===== src/rtl/fp4_stream_unpack.sv =====
// FP4 (E2M1) to FP9 (1/5/3, bias 15) streaming gearbox: one wide packed word in,
// BEATS narrow beats out, with per-word IEEE-like/OCP format and sticky exception flags.
//
// state   | meaning
// --------+---------------------------------------------------------------
// S_EMPTY | no word held; out_valid=0, in_ready=1
// S_FULL  | word held; beat cnt_q is presented on the output
module fp4_stream_unpack #(
  parameter int IN_LANES  = 8,
  parameter int OUT_LANES = 2
) (
  input  logic                   clk,
  input  logic                   rst,
  input  logic                   in_valid,
  output logic                   in_ready,
  input  logic [4*IN_LANES-1:0]  in_data,
  input  logic                   in_fmt,
  output logic                   out_valid,
  input  logic                   out_ready,
  output logic [9*OUT_LANES-1:0] out_data,
  output logic [OUT_LANES-1:0]   out_invalid,
  output logic                   out_last,
  input  logic                   flag_clr,
  output logic                   sticky_invalid,
  output logic                   sticky_inf
);

  localparam int BEATS = IN_LANES / OUT_LANES;
  localparam int CW    = (BEATS > 1) ? $clog2(BEATS) : 1;
  localparam logic [CW-1:0] CNT_LAST = CW'(BEATS - 1);

  typedef enum logic {
    S_EMPTY = 1'b0,
    S_FULL  = 1'b1
  } state_t;

  state_t                 state_q, state_d;
  logic [4*IN_LANES-1:0]  word_q, word_d;
  logic                   fmt_q, fmt_d;
  logic [CW-1:0]          cnt_q, cnt_d;
  logic                   sticky_invalid_q, sticky_invalid_d;
  logic                   sticky_inf_q, sticky_inf_d;

  logic                   full;
  logic                   in_hs;
  logic                   out_hs;
  logic                   last_beat;
  logic [31:0]            beat_shift;
  logic [4*IN_LANES-1:0]  word_sh;
  logic [4*OUT_LANES-1:0] beat_nib;
  logic [9*OUT_LANES-1:0] lane_fp9;
  logic [OUT_LANES-1:0]   lane_nan;
  logic [OUT_LANES-1:0]   lane_inf;

  function automatic logic [8:0] fp4_to_fp9(input logic [3:0] nib, input logic ocp);
    logic [8:0] res;
    logic       s;
    logic       m;
    s = nib[3];
    m = nib[0];
    case (nib[2:1])
      2'b00:   res = m ? {s, 5'b01110, 3'b000} : {s, 8'b0};
      2'b01:   res = {s, 5'b01111, m, 2'b00};
      2'b10:   res = {s, 5'b10000, m, 2'b00};
      default: res = ocp ? {s, 5'b10001, m, 2'b00} : {s, 5'b11111, 2'b00, m};
    endcase
    return res;
  endfunction

  assign full      = (state_q == S_FULL);
  assign last_beat = full && (cnt_q == CNT_LAST);
  assign out_hs    = full & out_ready;
  // Refilling on the last handshake keeps back-to-back words bubble-free.
  assign in_ready  = ~full | (out_ready & last_beat);
  assign in_hs     = in_valid & in_ready;

  always_comb begin
    beat_shift = 32'(cnt_q) * 32'(4 * OUT_LANES);
    word_sh    = word_q >> beat_shift;
    beat_nib   = word_sh[4*OUT_LANES-1:0];
  end

  always_comb begin
    lane_fp9 = '0;
    lane_nan = '0;
    lane_inf = '0;
    for (int j = 0; j < OUT_LANES; j++) begin
      lane_fp9[9*j +: 9] = fp4_to_fp9(beat_nib[4*j +: 4], fmt_q);
      lane_nan[j] = ~fmt_q & (beat_nib[4*j+2 -: 2] == 2'b11) &  beat_nib[4*j];
      lane_inf[j] = ~fmt_q & (beat_nib[4*j+2 -: 2] == 2'b11) & ~beat_nib[4*j];
    end
  end

  assign out_valid      = full;
  assign out_data       = lane_fp9;
  assign out_invalid    = full ? lane_nan : '0;
  assign out_last       = last_beat;
  assign sticky_invalid = sticky_invalid_q;
  assign sticky_inf     = sticky_inf_q;

  always_comb begin
    state_d = state_q;
    word_d  = word_q;
    fmt_d   = fmt_q;
    cnt_d   = cnt_q;
    case (state_q)
      S_EMPTY: begin
        if (in_hs) begin
          state_d = S_FULL;
          word_d  = in_data;
          fmt_d   = in_fmt;
          cnt_d   = '0;
        end
      end
      S_FULL: begin
        if (out_hs) begin
          if (last_beat) begin
            cnt_d = '0;
            if (in_hs) begin
              word_d = in_data;
              fmt_d  = in_fmt;
            end else begin
              state_d = S_EMPTY;
            end
          end else begin
            cnt_d = cnt_q + CW'(1);
          end
        end
      end
      default: state_d = S_EMPTY;
    endcase
  end

  // A set from the current handshake overrides a simultaneous clear.
  always_comb begin
    sticky_invalid_d = sticky_invalid_q;
    sticky_inf_d     = sticky_inf_q;
    if (flag_clr) begin
      sticky_invalid_d = 1'b0;
      sticky_inf_d     = 1'b0;
    end
    if (out_hs) begin
      sticky_invalid_d = sticky_invalid_d | (|lane_nan);
      sticky_inf_d     = sticky_inf_d | (|lane_inf);
    end
  end

  always_ff @(posedge clk) begin
    if (rst) begin
      state_q          <= S_EMPTY;
      word_q           <= '0;
      fmt_q            <= 1'b0;
      cnt_q            <= '0;
      sticky_invalid_q <= 1'b0;
      sticky_inf_q     <= 1'b0;
    end else begin
      state_q          <= state_d;
      word_q           <= word_d;
      fmt_q            <= fmt_d;
      cnt_q            <= cnt_d;
      sticky_invalid_q <= sticky_invalid_d;
      sticky_inf_q     <= sticky_inf_d;
    end
  end

endmodule

===== config.mk =====
export PLATFORM = asap7
export DESIGN_NAME = fp4_stream_unpack
export DESIGN_NICKNAME = d
export VERILOG_FILES = /design/src/rtl/fp4_stream_unpack.sv
export SDC_FILE = /design/constraint.sdc
export NUM_CORES = 1
export LEC_CHECK = 0
export BUFFER_PORTS_ARGS = -buffer_cell BUFx4_ASAP7_75t_R
export CAP_MARGIN = 0
export CORE_MARGIN = 1.2
export CORE_UTILIZATION = 53
export CORNER = TC
export DETAILED_ROUTE_END_ITERATION = 10
export GPL_TIMING_DRIVEN = 0
export PLACE_DENSITY_LB_ADDON = 0.15
export SLEW_MARGIN = 20
export SYNTH_ARGS = -nofsm -noshare
export SYNTH_HDL_FRONTEND = slang
export SYNTH_SLANG_ARGS = --single-unit

===== constraint.sdc =====
# times in ps, capacitances in fF
create_clock -name clk -period 300 [get_ports clk]
set_clock_uncertainty 10 [all_clocks]
set_input_delay 15 -clock clk [delete_from_list [all_inputs] [get_ports clk]]
set_output_delay 15 -clock clk [all_outputs]
set_load 1 [all_outputs]

==> flow_metrics.py, run 1 <==
metrics = {
    "layout": {
        "final_cell_count_no_fill": 429,
        "final_net_count": 415,
        "area_growth_pct": 53.5,
        "drive_gt1_frac": 0.602,
        "num_antenna_cells": 0,
        "nFillCells": 202,
        "fin_util": 0.872,
    },
    "power": {
        "p_switching_mw": 0.105,
        "power_frac_seq": 0.432,
        "ir_worst_vdd_uv": 3020,
        "power.internal_mw": 0.286,
        "power.density_mw_per_mm2": 8690,
        "power_frac_clock": 0.240,
        "p_comb_frac": 0.328,
        "switching_share": 0.268,
        "p_leak_nw": 46.7,
    },
    "sta": {
        "final-hold-violation-count": 0,
        "maxClockFrequency_ghz": 2.86,
        "fin_crit_ps": 350,
        "fin_crit_sh": 1.17,
        "setup_violations": 15,
        "setup_slack_ps": -50.0,
        "slew_violations": 0,
        "worst_pin_slew_ps": 60.8,
        "slew_headroom": 0.810,
        "rsz0062_at_grt": "yes",
        "tns_ps": -505,
    },
    "synthesis": {
        "ys.flop_type": "DFFHQNx1",
        "synth_warnings": 1,
        "synth_cell_types": 24,
        "async_flop_share": 0,
        "synth_top_area_frac": 0.378,
        "ys_seq_area_frac": 0.378,
        "synth_area_leaders": "DFFHQNx1 38%, OA211x2 17%, AO21x1 10%, NAND2x1 8.1%, BUFx2 4.5%",
        "ys_seq_elements": 38,
        "syn-cell-area_sq_um": 29.3,
        "netlist_instances": 237,
        "avgSynthCellArea_sq_um": 0.124,
        "synth_top_area_cell": "DFFHQNx1",
    },
    "routing": {
        "num_vias": 2723,
        "dr.pass1.iters": 4,
        "wirelength_um": 761,
        "wl_per_cell_um": 1.77,
        "drc": 0,
        "drtAntennaViolNets": 0,
        "drt_iter0_markers": 59,
        "via_per_inst": 6.35,
    },
    "floorplanning": {
        "fp.dieArea_sq_um": 96.7,
        "num_io_pins": 63,
        "coreArea_sq_um": 51.6,
        "dieHeight_um": 9.83,
        "row_count": 26,
        "initial_utilization": 0.568,
        "fp.dieW_um": 9.83,
    },
    "grt": {
        "grt_max_degree": 20,
        "grt_pass1_wl_um": 1070,
        "global_route.usage.m2": 0.173,
        "grtUsageTotal": 0.0848,
        "use_m4": 0.0356,
        "top_usage_layer": "M3",
        "grt_pass1_vias": 2440,
        "gr-usage-m3": 0.174,
        "grt-ovfl-total": 0,
    },
    "job": {
        "drv_cap": 0,
    },
    "cts": {
        "clkLatencyLatePin_ps": 52,
        "root_buffer": "BUFx2",
        "cts_buffers": 5,
        "cts.sinks": 38,
        "htree_levels": 2,
        "path_clk_slew_ps": 35,
        "cts_buffer_depth": 2,
        "cts_tree": "built",
    },
    "setup_path": {
        "worstPathCellList": "BUFx6f > BUFx12f > NAND2x1 > OA211x2 > AOI21x1 > AO21x1 > OA21x2 > BUFx3 > BUFx6f",
        "slowest_delay_ps": 62,
        "arrival_ps": 325,
        "cp_slowest_cell": "DFFHQNx1",
        "worstPathMaxFanout": 6,
        "rrSetupSlack_ps": 11,
        "start_kind": "flop",
        "cp-end-kind": "primary output",
        "cp.required_ps": 275,
        "crit_type": "reg -> out",
        "path_common_cell": "BUFx6f",
    },
    "placed_design": {
        "hpwl_um": 483,
        "pre_cts_slack_ps": -7.83,
        "dp.cells": 350,
        "port_buffers": 60,
        "routabilityCongestion": 0.530,
    },
    "outcome": {
        "violations": "setup timing",
        "status": "complete, but fails checks",
    },
    "worst_hold_path": {
        "hold_class": "in -> reg",
    },
}
## sequential cells by signal (all words and copies together), names as in the netlist
| signal | flops |
|---|---|
| sticky_invalid | 1 |
| fmt_q | 1 |
| word_q | 32 |
| cnt_q | 2 |
| sticky_inf | 1 |
| out_valid | 1 |
## cells in the mapped netlist, types with 2 or more instances
cell,instances
OA211x2,43
DFFHQNx1,38
AO21x1,34
INVx1,28
NAND2x1,27
BUFx2,18
NOR2x1,9
BUFx3,5
OR3x1,5
AND5x1,4
AOI21x1,4
AND2x2,3
AND3x1,3
OA21x2,3
AND4x2,2
BUFx6f,2
NAND3x1,2
## layout by cell type, fill, tap and decap left out, types with 4 or more instances in the layout
| cell type | Yosys | layout |
|---|---|---|
| OR3x1 | 5 | 5 |
| DFFHQNx1 | 38 | 38 |
| BUFx2 | 18 | 77 |
| AND5x1 | 4 | 4 |
| BUFx6f | 2 | 23 |
| AO21x1 | 34 | 32 |
| AOI21x1 | 4 | 4 |
| BUFx3 | 5 | 15 |
| NOR2x1 | 9 | 9 |
| NAND2x1 | 27 | 24 |
| OA211x2 | 43 | 43 |
| BUFx4 | 0 | 45 |
| INVx1 | 28 | 27 |
## kinds of logic after synthesis
| family | after synthesis | synth area share |
|---|---|---|
| xor+xnor | 1 | 0.00548 |
| simple gates | 55 | 0.175 |
| buf+inv | 56 | 0.127 |
| flops | 38 | 0.378 |
| other cells | 1 | 0.00149 |
| compound gates | 86 | 0.312 |
## through the flow
step	hold slack (ps)	instance area [sq um]	power [mW]
floorplan	-0.291	29.3	0.238
global placement	29.6	37.0	0.271
detailed placement	29.5	37.0	0.272
CTS	1.82	41.8	0.376
global route	0.0477	45.0	0.401
finish	2.64	45.0	0.391
## cell type report
type / count / area, sq um / area share
Sequential cell: 38 / 11.1 / 0.247
Tie cell: 2 / 0.0875 / 0.00195
Timing Repair Buffer: 135 / 12.7 / 0.282
Inverter: 29 / 1.33 / 0.0295
Clock buffer: 7 / 0.773 / 0.0172
Tap cell: 52 / 1.52 / 0.0337
Buffer: 24 / 2.76 / 0.0613
Multi-Input combinational cell: 142 / 14.8 / 0.328
## path summary, 6_finish.rpt
path,from,end,depth (start not counted)
worst max-delay path,cnt_q[0],out_data[6],9
worst min-delay path,rst,out_valid,4
worst max register to register,cnt_q[0],sticky_invalid,9
worst min register to register,word_q[15],word_q[15],2
## power groups by stage
| stage | Sequential [mW] | Combinational, mW | Clock [mW] |
|---|---|---|---|
| floorplan | 0.174 | 0.0641 | 0 |
| global placement | 0.175 | 0.0966 | 0 |
| detailed placement | 0.175 | 0.0970 | 0 |
| CTS | 0.169 | 0.114 | 0.0937 |
| global route | 0.169 | 0.133 | 0.0985 |
| finish | 0.169 | 0.128 | 0.0937 |
## per-layer routing
layer  share of wire  routed length (um)
M2              0.34                 260
M3              0.50                 383
M4              0.11                  83
M5             0.043                  33
M6                 0                   0
M7                 0                   0
## critical path: cells and delay by family, from the launching register on
kind	cells	cell delay, ps
AO/OA/AOI/OAI	4	117
buffers and inverters	4	81
flip-flops	1	62
AND/OR/NAND/NOR	1	8
## what timing repair did
| item | 4_1_cts | 5_1_grt |
|---|---|---|
| hold buffers | 36 | 25 |
| setup endpoints to repair | 20 | 25 |
| hold endpoints to repair | 36 | 25 |
| cloned | 1 | 0 |
| pin swaps | 7 | 11 |
| resized for setup | 33 | 27 |
| setup buffers | 6 | 7 |
Note: power is estimated with default switching activity, not from simulation.
==> inputs of run 2 (changes only) <==
--- a/config.mk
+++ b/config.mk
@@ -5,12 +5,13 @@
 export SDC_FILE = /design/constraint.sdc
 export NUM_CORES = 1
 export LEC_CHECK = 0
-export BUFFER_PORTS_ARGS = -buffer_cell BUFx4_ASAP7_75t_R
+export ABC_AREA = 0
 export CAP_MARGIN = 0
 export CORE_MARGIN = 1.2
-export CORE_UTILIZATION = 53
+export CORE_UTILIZATION = 62
 export CORNER = TC
 export DETAILED_ROUTE_END_ITERATION = 10
+export DONT_BUFFER_PORTS = 1
 export GPL_TIMING_DRIVEN = 0
 export PLACE_DENSITY_LB_ADDON = 0.15
 export SLEW_MARGIN = 20
==> run 2 against run 1 <==
  * Sequential share of layout area increased by 2.6 points
  * Core utilization increased by 4.9 points
  * Fmax increased by 4.2%
  * Setup slack improved by 14 ps
  * Final cell count decreased by 5.6%
  * Combinational power decreased by 17%
  * Critical endpoint is now out_data[5]
  * Clock power increased by 33%
  * The flow still finishes with violations (setup timing)
  * Global-route usage increased by 2.8 points
==> flow_metrics.py, run 2 (same netlist as run 1, synthesis figures left out) <==
metrics = {
    "sta": {
        "setup_violations": 12,
        "slew_violations": 0,
        "setup_slack_ps": -35.8,
        "fin_crit_ps": 336,
        "final-hold-violation-count": 0,
        "slew_headroom": 0.806,
        "whs_ps": 0.539,
        "fin_crit_sh": 1.12,
        "worst_pin_slew_ps": 62.2,
        "rsz0062_at_grt": "yes",
        "maxClockFrequency_ghz": 2.98,
    },
    "layout": {
        "final_net_count": 394,
        "multi_input_area_sq_um": 14.7,
        "fin_area_sq_um": 40.6,
        "seqCellArea_sq_um": 11.1,
        "largest_reg_flops": 32,
        "layout_commonest_cell": "BUFx2",
        "regMostFlops": "word_q",
        "num_antenna_cells": 0,
        "nFillCells": 141,
        "drive_gt1_frac": 0.574,
        "largestRegisters": "word_q (32), cnt_q (2)",
        "layout_common_cells": "125 x BUFx2, 43 x OA211x2, 38 x DFFHQNx1",
        "area_growth_pct": 38.7,
    },
    "routing": {
        "wirelength_um": 846,
        "via_per_inst": 6.96,
        "routedLengthm2_um": 269,
        "wl_m4_um": 103,
        "drtAntennaViolNets": 0,
        "num_vias": 2817,
        "wl_per_cell_um": 2.09,
        "dr.pass1.iters": 3,
        "drc": 0,
        "routed-wl-m3_um": 430,
        "drt_iter0_markers": 46,
    },
    "setup_path": {
        "rr_endpoint": "word_q[3]",
        "crit_type": "reg -> out",
        "start_kind": "flop",
        "arrival_ps": 311,
        "rrSetupSlack_ps": 5,
        "cp-end-kind": "primary output",
        "worst-r2r-cell-count": 8,
        "worstPathMaxFanout": 8,
        "cp.required_ps": 275,
        "rr_startpoint": "cnt_q[0]",
    },
    "cts": {
        "cts_buffer_depth": 2,
        "cts_buffers": 5,
        "root_buffer": "BUFx2",
        "path_clk_slew_ps": 40,
        "cts_tree": "built",
        "htree_levels": 2,
        "clkLatencyLatePin_ps": 56,
        "cts.sinks": 38,
    },
    "grt": {
        "grtUsageTotal": 0.113,
        "grt_pass1_wl_um": 1240,
        "grt_pass1_vias": 2596,
        "grt-ovfl-total": 0,
        "grt_max_degree": 13,
    },
    "worst_hold_path": {
        "hold_path_end": "sticky_invalid",
        "worstHoldStart": "out_ready",
        "whs_path_depth": 3,
        "hold_class": "in -> reg",
    },
    "power": {
        "p_leak_nw": 38.4,
        "ir_worst_vdd_uv": 2970,
        "power.density_mw_per_mm2": 9840,
    },
    "floorplanning": {
        "fp.dieArea_sq_um": 86.0,
        "initial_utilization": 0.664,
        "dieHeight_um": 9.27,
        "num_io_pins": 63,
        "coreArea_sq_um": 44.1,
        "row_count": 24,
        "fp.dieW_um": 9.27,
    },
    "placed_design": {
        "place_area_sq_um": 30.7,
        "routabilityCongestion": 0.511,
        "hpwl_um": 463,
        "port_buffers": 0,
    },
    "outcome": {
        "violations": "setup timing",
        "status": "complete, but fails checks",
    },
    "job": {
        "drv_cap": 0,
    },
}
## run 2: cell count changes in the layout (fill, tap and decap cells not counted), sizes merged
cell,change
BUF,-20
## run 2: area by class of cell
| class | instances | area share |
|---|---|---|
| buffer | 26 | 0.0632 |
| clock buffer | 8 | 0.0276 |
| inverter | 29 | 0.0327 |
| multi-input combinational | 142 | 0.363 |
| sequential | 38 | 0.273 |
| tap | 48 | 0.0345 |
| tie | 2 | 0.00215 |
| timing repair buffer | 112 | 0.205 |
## run 2: critical path: stages, from the launching register on
cell,delay [ps]
DFFHQNx1,60
BUFx6f,27
BUFx12f,21
OA211x2,32
AO21x1,24
BUFx3,24
AO21x1,24
OA21x2,21
BUFx3,20
## run 2: routing by layer
metal,GRT usage,vias up,share of wire
M4,0.0361,47,0.12
M7,0,-,0
M5,0.0429,0,0.051
M1,-,1046,-
M6,0,0,0
M3,0.240,271,0.51
M2,0.225,1453,0.32
## run 2: per-stage QoR
stage / setup TNS [ps] / instances / power (mW) / setup WS, ps / util
global route: -365 / 405 / 0.407 / -44.8 / 0.921
finish: -256 / 405 / 0.400 / -35.8 / 0.921
detailed placement: 0 / 286 / 0.246 / 8.46 / 0.697
floorplan: 0 / 238 / 0.238 / 29.6 / -
CTS: -196 / 398 / 0.390 / -28.4 / 0.903
global placement: 0 / 286 / 0.245 / 10.6 / 0.697
## run 2: how the worst max path moves through the flow
stage	startpoint	endpoint	slack [ps]
4_1_cts	cnt_q[0]	out_data[5]	-28
5_1_grt	cnt_q[0]	out_data[5]	-45
3_5_place_dp	cnt_q[1]	out_data[14]	8
2_1_floorplan	cnt_q[1]	out_data[14]	30
6_report	cnt_q[0]	out_data[5]	-36
3_3_place_gp	cnt_q[1]	out_data[15]	11
## run 2: where the power goes
part	switching, mW	internal [mW]	total, mW	leakage (nW)
Clock	0.0550	0.0698	0.125	1.50
Sequential	0.00748	0.162	0.169	8.58
Combinational	0.0474	0.0584	0.106	28.3
Total	0.110	0.290	0.400	38.4
## run 2: timing repair
| item | 4_1_cts | 5_1_grt |
|---|---|---|
| hold buffers | 101 | 7 |
| pin swaps | 4 | 2 |
| cloned | 1 | 0 |
| gates resized for setup | 11 | 6 |
| setup buffers | 2 | 1 |
| endpoints found under the hold margin | 38 | 7 |
| endpoints found under the setup margin | 14 | 24 |
==> inputs of run 3 (changes only) <==
--- a/config.mk
+++ b/config.mk
@@ -7,6 +7,7 @@
 export LEC_CHECK = 0
 export ABC_AREA = 0
 export CAP_MARGIN = 0
+export CORE_ASPECT_RATIO = 1.2
 export CORE_MARGIN = 1.2
 export CORE_UTILIZATION = 62
 export CORNER = TC
@@ -14,6 +15,7 @@
 export DONT_BUFFER_PORTS = 1
 export GPL_TIMING_DRIVEN = 0
 export PLACE_DENSITY_LB_ADDON = 0.15
+export SKIP_LAST_GASP = 1
 export SLEW_MARGIN = 20
 export SYNTH_ARGS = -nofsm -noshare
 export SYNTH_HDL_FRONTEND = slang
==> run 3 against run 2 <==
  * The flow still finishes with violations (setup timing)
  * Setup slack improved by 6.6 ps
  * Global-route usage decreased by 0.18 points
  * Core utilization decreased by 3.0 points
  * Register-to-register slack about the same
  * Power decreased by 12%
  * Largest cell class unchanged
  * Largest power group unchanged
  * Highest routed layer unchanged
==> flow_metrics.py, run 3 (same netlist as run 1, synthesis figures left out) <==
metrics = {
    "cts": {
        "root_buffer": "BUFx2",
        "cts_buffers": 5,
        "path_clk_slew_ps": 35,
        "cts_buffer_depth": 2,
        "clkLatencyLatePin_ps": 56,
        "htree_levels": 2,
        "cts.sinks": 38,
        "cts_tree": "built",
    },
    "sta": {
        "fin_crit_sh": 1.10,
        "maxClockFrequency_ghz": 3.04,
        "rsz0062_at_grt": "yes",
        "slew_headroom": 0.822,
        "setup_slack_ps": -29.3,
        "final-hold-violation-count": 0,
        "setup_violations": 12,
        "worst_pin_slew_ps": 57.1,
        "whs_ps": 5.71,
        "fin_crit_ps": 329,
        "slew_violations": 0,
        "tns_ps": -205,
    },
    "floorplanning": {
        "fp.dieW_um": 8.67,
        "fp.dieArea_sq_um": 86.1,
        "dieHeight_um": 9.93,
        "row_count": 27,
        "num_io_pins": 63,
        "initial_utilization": 0.647,
        "coreArea_sq_um": 45.3,
    },
    "grt": {
        "grt_pass1_wl_um": 1220,
        "grtUsageTotal": 0.111,
        "grt_max_degree": 12,
        "grt-ovfl-total": 0,
        "grt_pass1_vias": 2612,
    },
    "routing": {
        "wl_per_cell_um": 2.05,
        "num_vias": 2878,
        "drt_iter0_markers": 50,
        "wirelength_um": 849,
        "drc": 0,
        "via_per_inst": 6.95,
        "dr.pass1.iters": 3,
        "drtAntennaViolNets": 0,
    },
    "layout": {
        "fin_util": 0.891,
        "nFillCells": 156,
        "regMostFlops": "word_q",
        "largest_reg_flops": 32,
        "final_net_count": 398,
        "largestRegisters": "word_q (32), cnt_q (2)",
        "num_antenna_cells": 0,
        "drive_gt1_frac": 0.569,
        "layout_commonest_cell": "BUFx2",
        "area_growth_pct": 37.7,
        "layout_common_cells": "126 x BUFx2, 43 x OA211x2, 38 x DFFHQNx1",
    },
    "setup_path": {
        "slowest_delay_ps": 59,
        "worstPathCellList": "BUFx6f > BUFx12f > OA211x2 > AO21x1 > BUFx3 > AO21x1 > OA21x2 > BUFx3",
        "arrival_ps": 304,
        "crit_type": "reg -> out",
        "cp-end-kind": "primary output",
        "start_kind": "flop",
        "worstPathMaxFanout": 8,
        "cp_slowest_cell": "DFFHQNx1",
        "cp.required_ps": 275,
    },
    "outcome": {
        "violations": "setup timing",
        "status": "complete, but fails checks",
    },
    "power": {
        "power.density_mw_per_mm2": 8700,
        "power_mw": 0.351,
        "ir_worst_vdd_uv": 2370,
        "p_leak_nw": 37.3,
    },
    "placed_design": {
        "routabilityCongestion": 0.492,
        "port_buffers": 0,
        "hpwl_um": 460,
    },
    "job": {
        "drv_cap": 0,
    },
    "worst_hold_path": {
        "hold_class": "in -> reg",
    },
}
## run 3: timing repair
action	4_1_cts	5_1_grt
resized for setup	9	6
setup endpoints to repair	14	25
cloned	1	0
pin swaps	4	0
hold endpoints to repair	38	7
setup buffers	6	0
hold buffers	101	7
## run 3: per-layer routing
metal	up-vias	wire length (um)	global-route usage
M7	-	0	0
M5	0	41	0.0358
M4	52	120	0.0363
M1	1053	-	-
M6	0	0	0
M3	301	442	0.248
M2	1472	244	0.215
## run 3: final timing paths
path              start           to  cells after the start  slack [ps]
min reg2reg  word_q[10]   word_q[10]                      2          77
min            in_valid    out_valid                      4           6
max reg2reg    cnt_q[0]   word_q[13]                      8           6
max            cnt_q[0]  out_data[6]                      8         -29
## run 3: layout make-up
cell class	count	area, sq um	share of cell area
Timing Repair Buffer	115	8.51	0.211
Buffer	27	2.70	0.0669
Tap cell	54	1.57	0.0390
Multi-Input combinational cell	142	14.5	0.359
Clock inverter	1	0.0729	0.00181
Inverter	29	1.33	0.0329
Sequential cell	38	11.1	0.275
Clock buffer	6	0.481	0.0119
Tie cell	2	0.0875	0.00217
## run 3: through the flow
| stage | area [sq um] | setup slack (ps) | cells |
|---|---|---|---|
| after CTS | 39.6 | -28.2 | 407 |
| after detailed placement | 30.9 | 7.99 | 292 |
| final | 40.3 | -29.3 | 414 |
| after global routing | 40.3 | -36.9 | 414 |
| after global placement | 30.9 | 8.42 | 292 |
| after floorplan | 29.3 | 29.6 | 238 |
## run 3: power by group
group	internal (mW)	switching [mW]	total, mW	leakage [nW]
clock	0.0245	0.0521	0.0766	0.554
combinational	0.0581	0.0470	0.105	28.1
sequential	0.162	0.00732	0.169	8.58
## run 3: worst max-delay path: cells and delay by family (launching register included)
family          cells  cell delay, ps
compound gates      4              99
buf+inv             4              90
flops               1              59
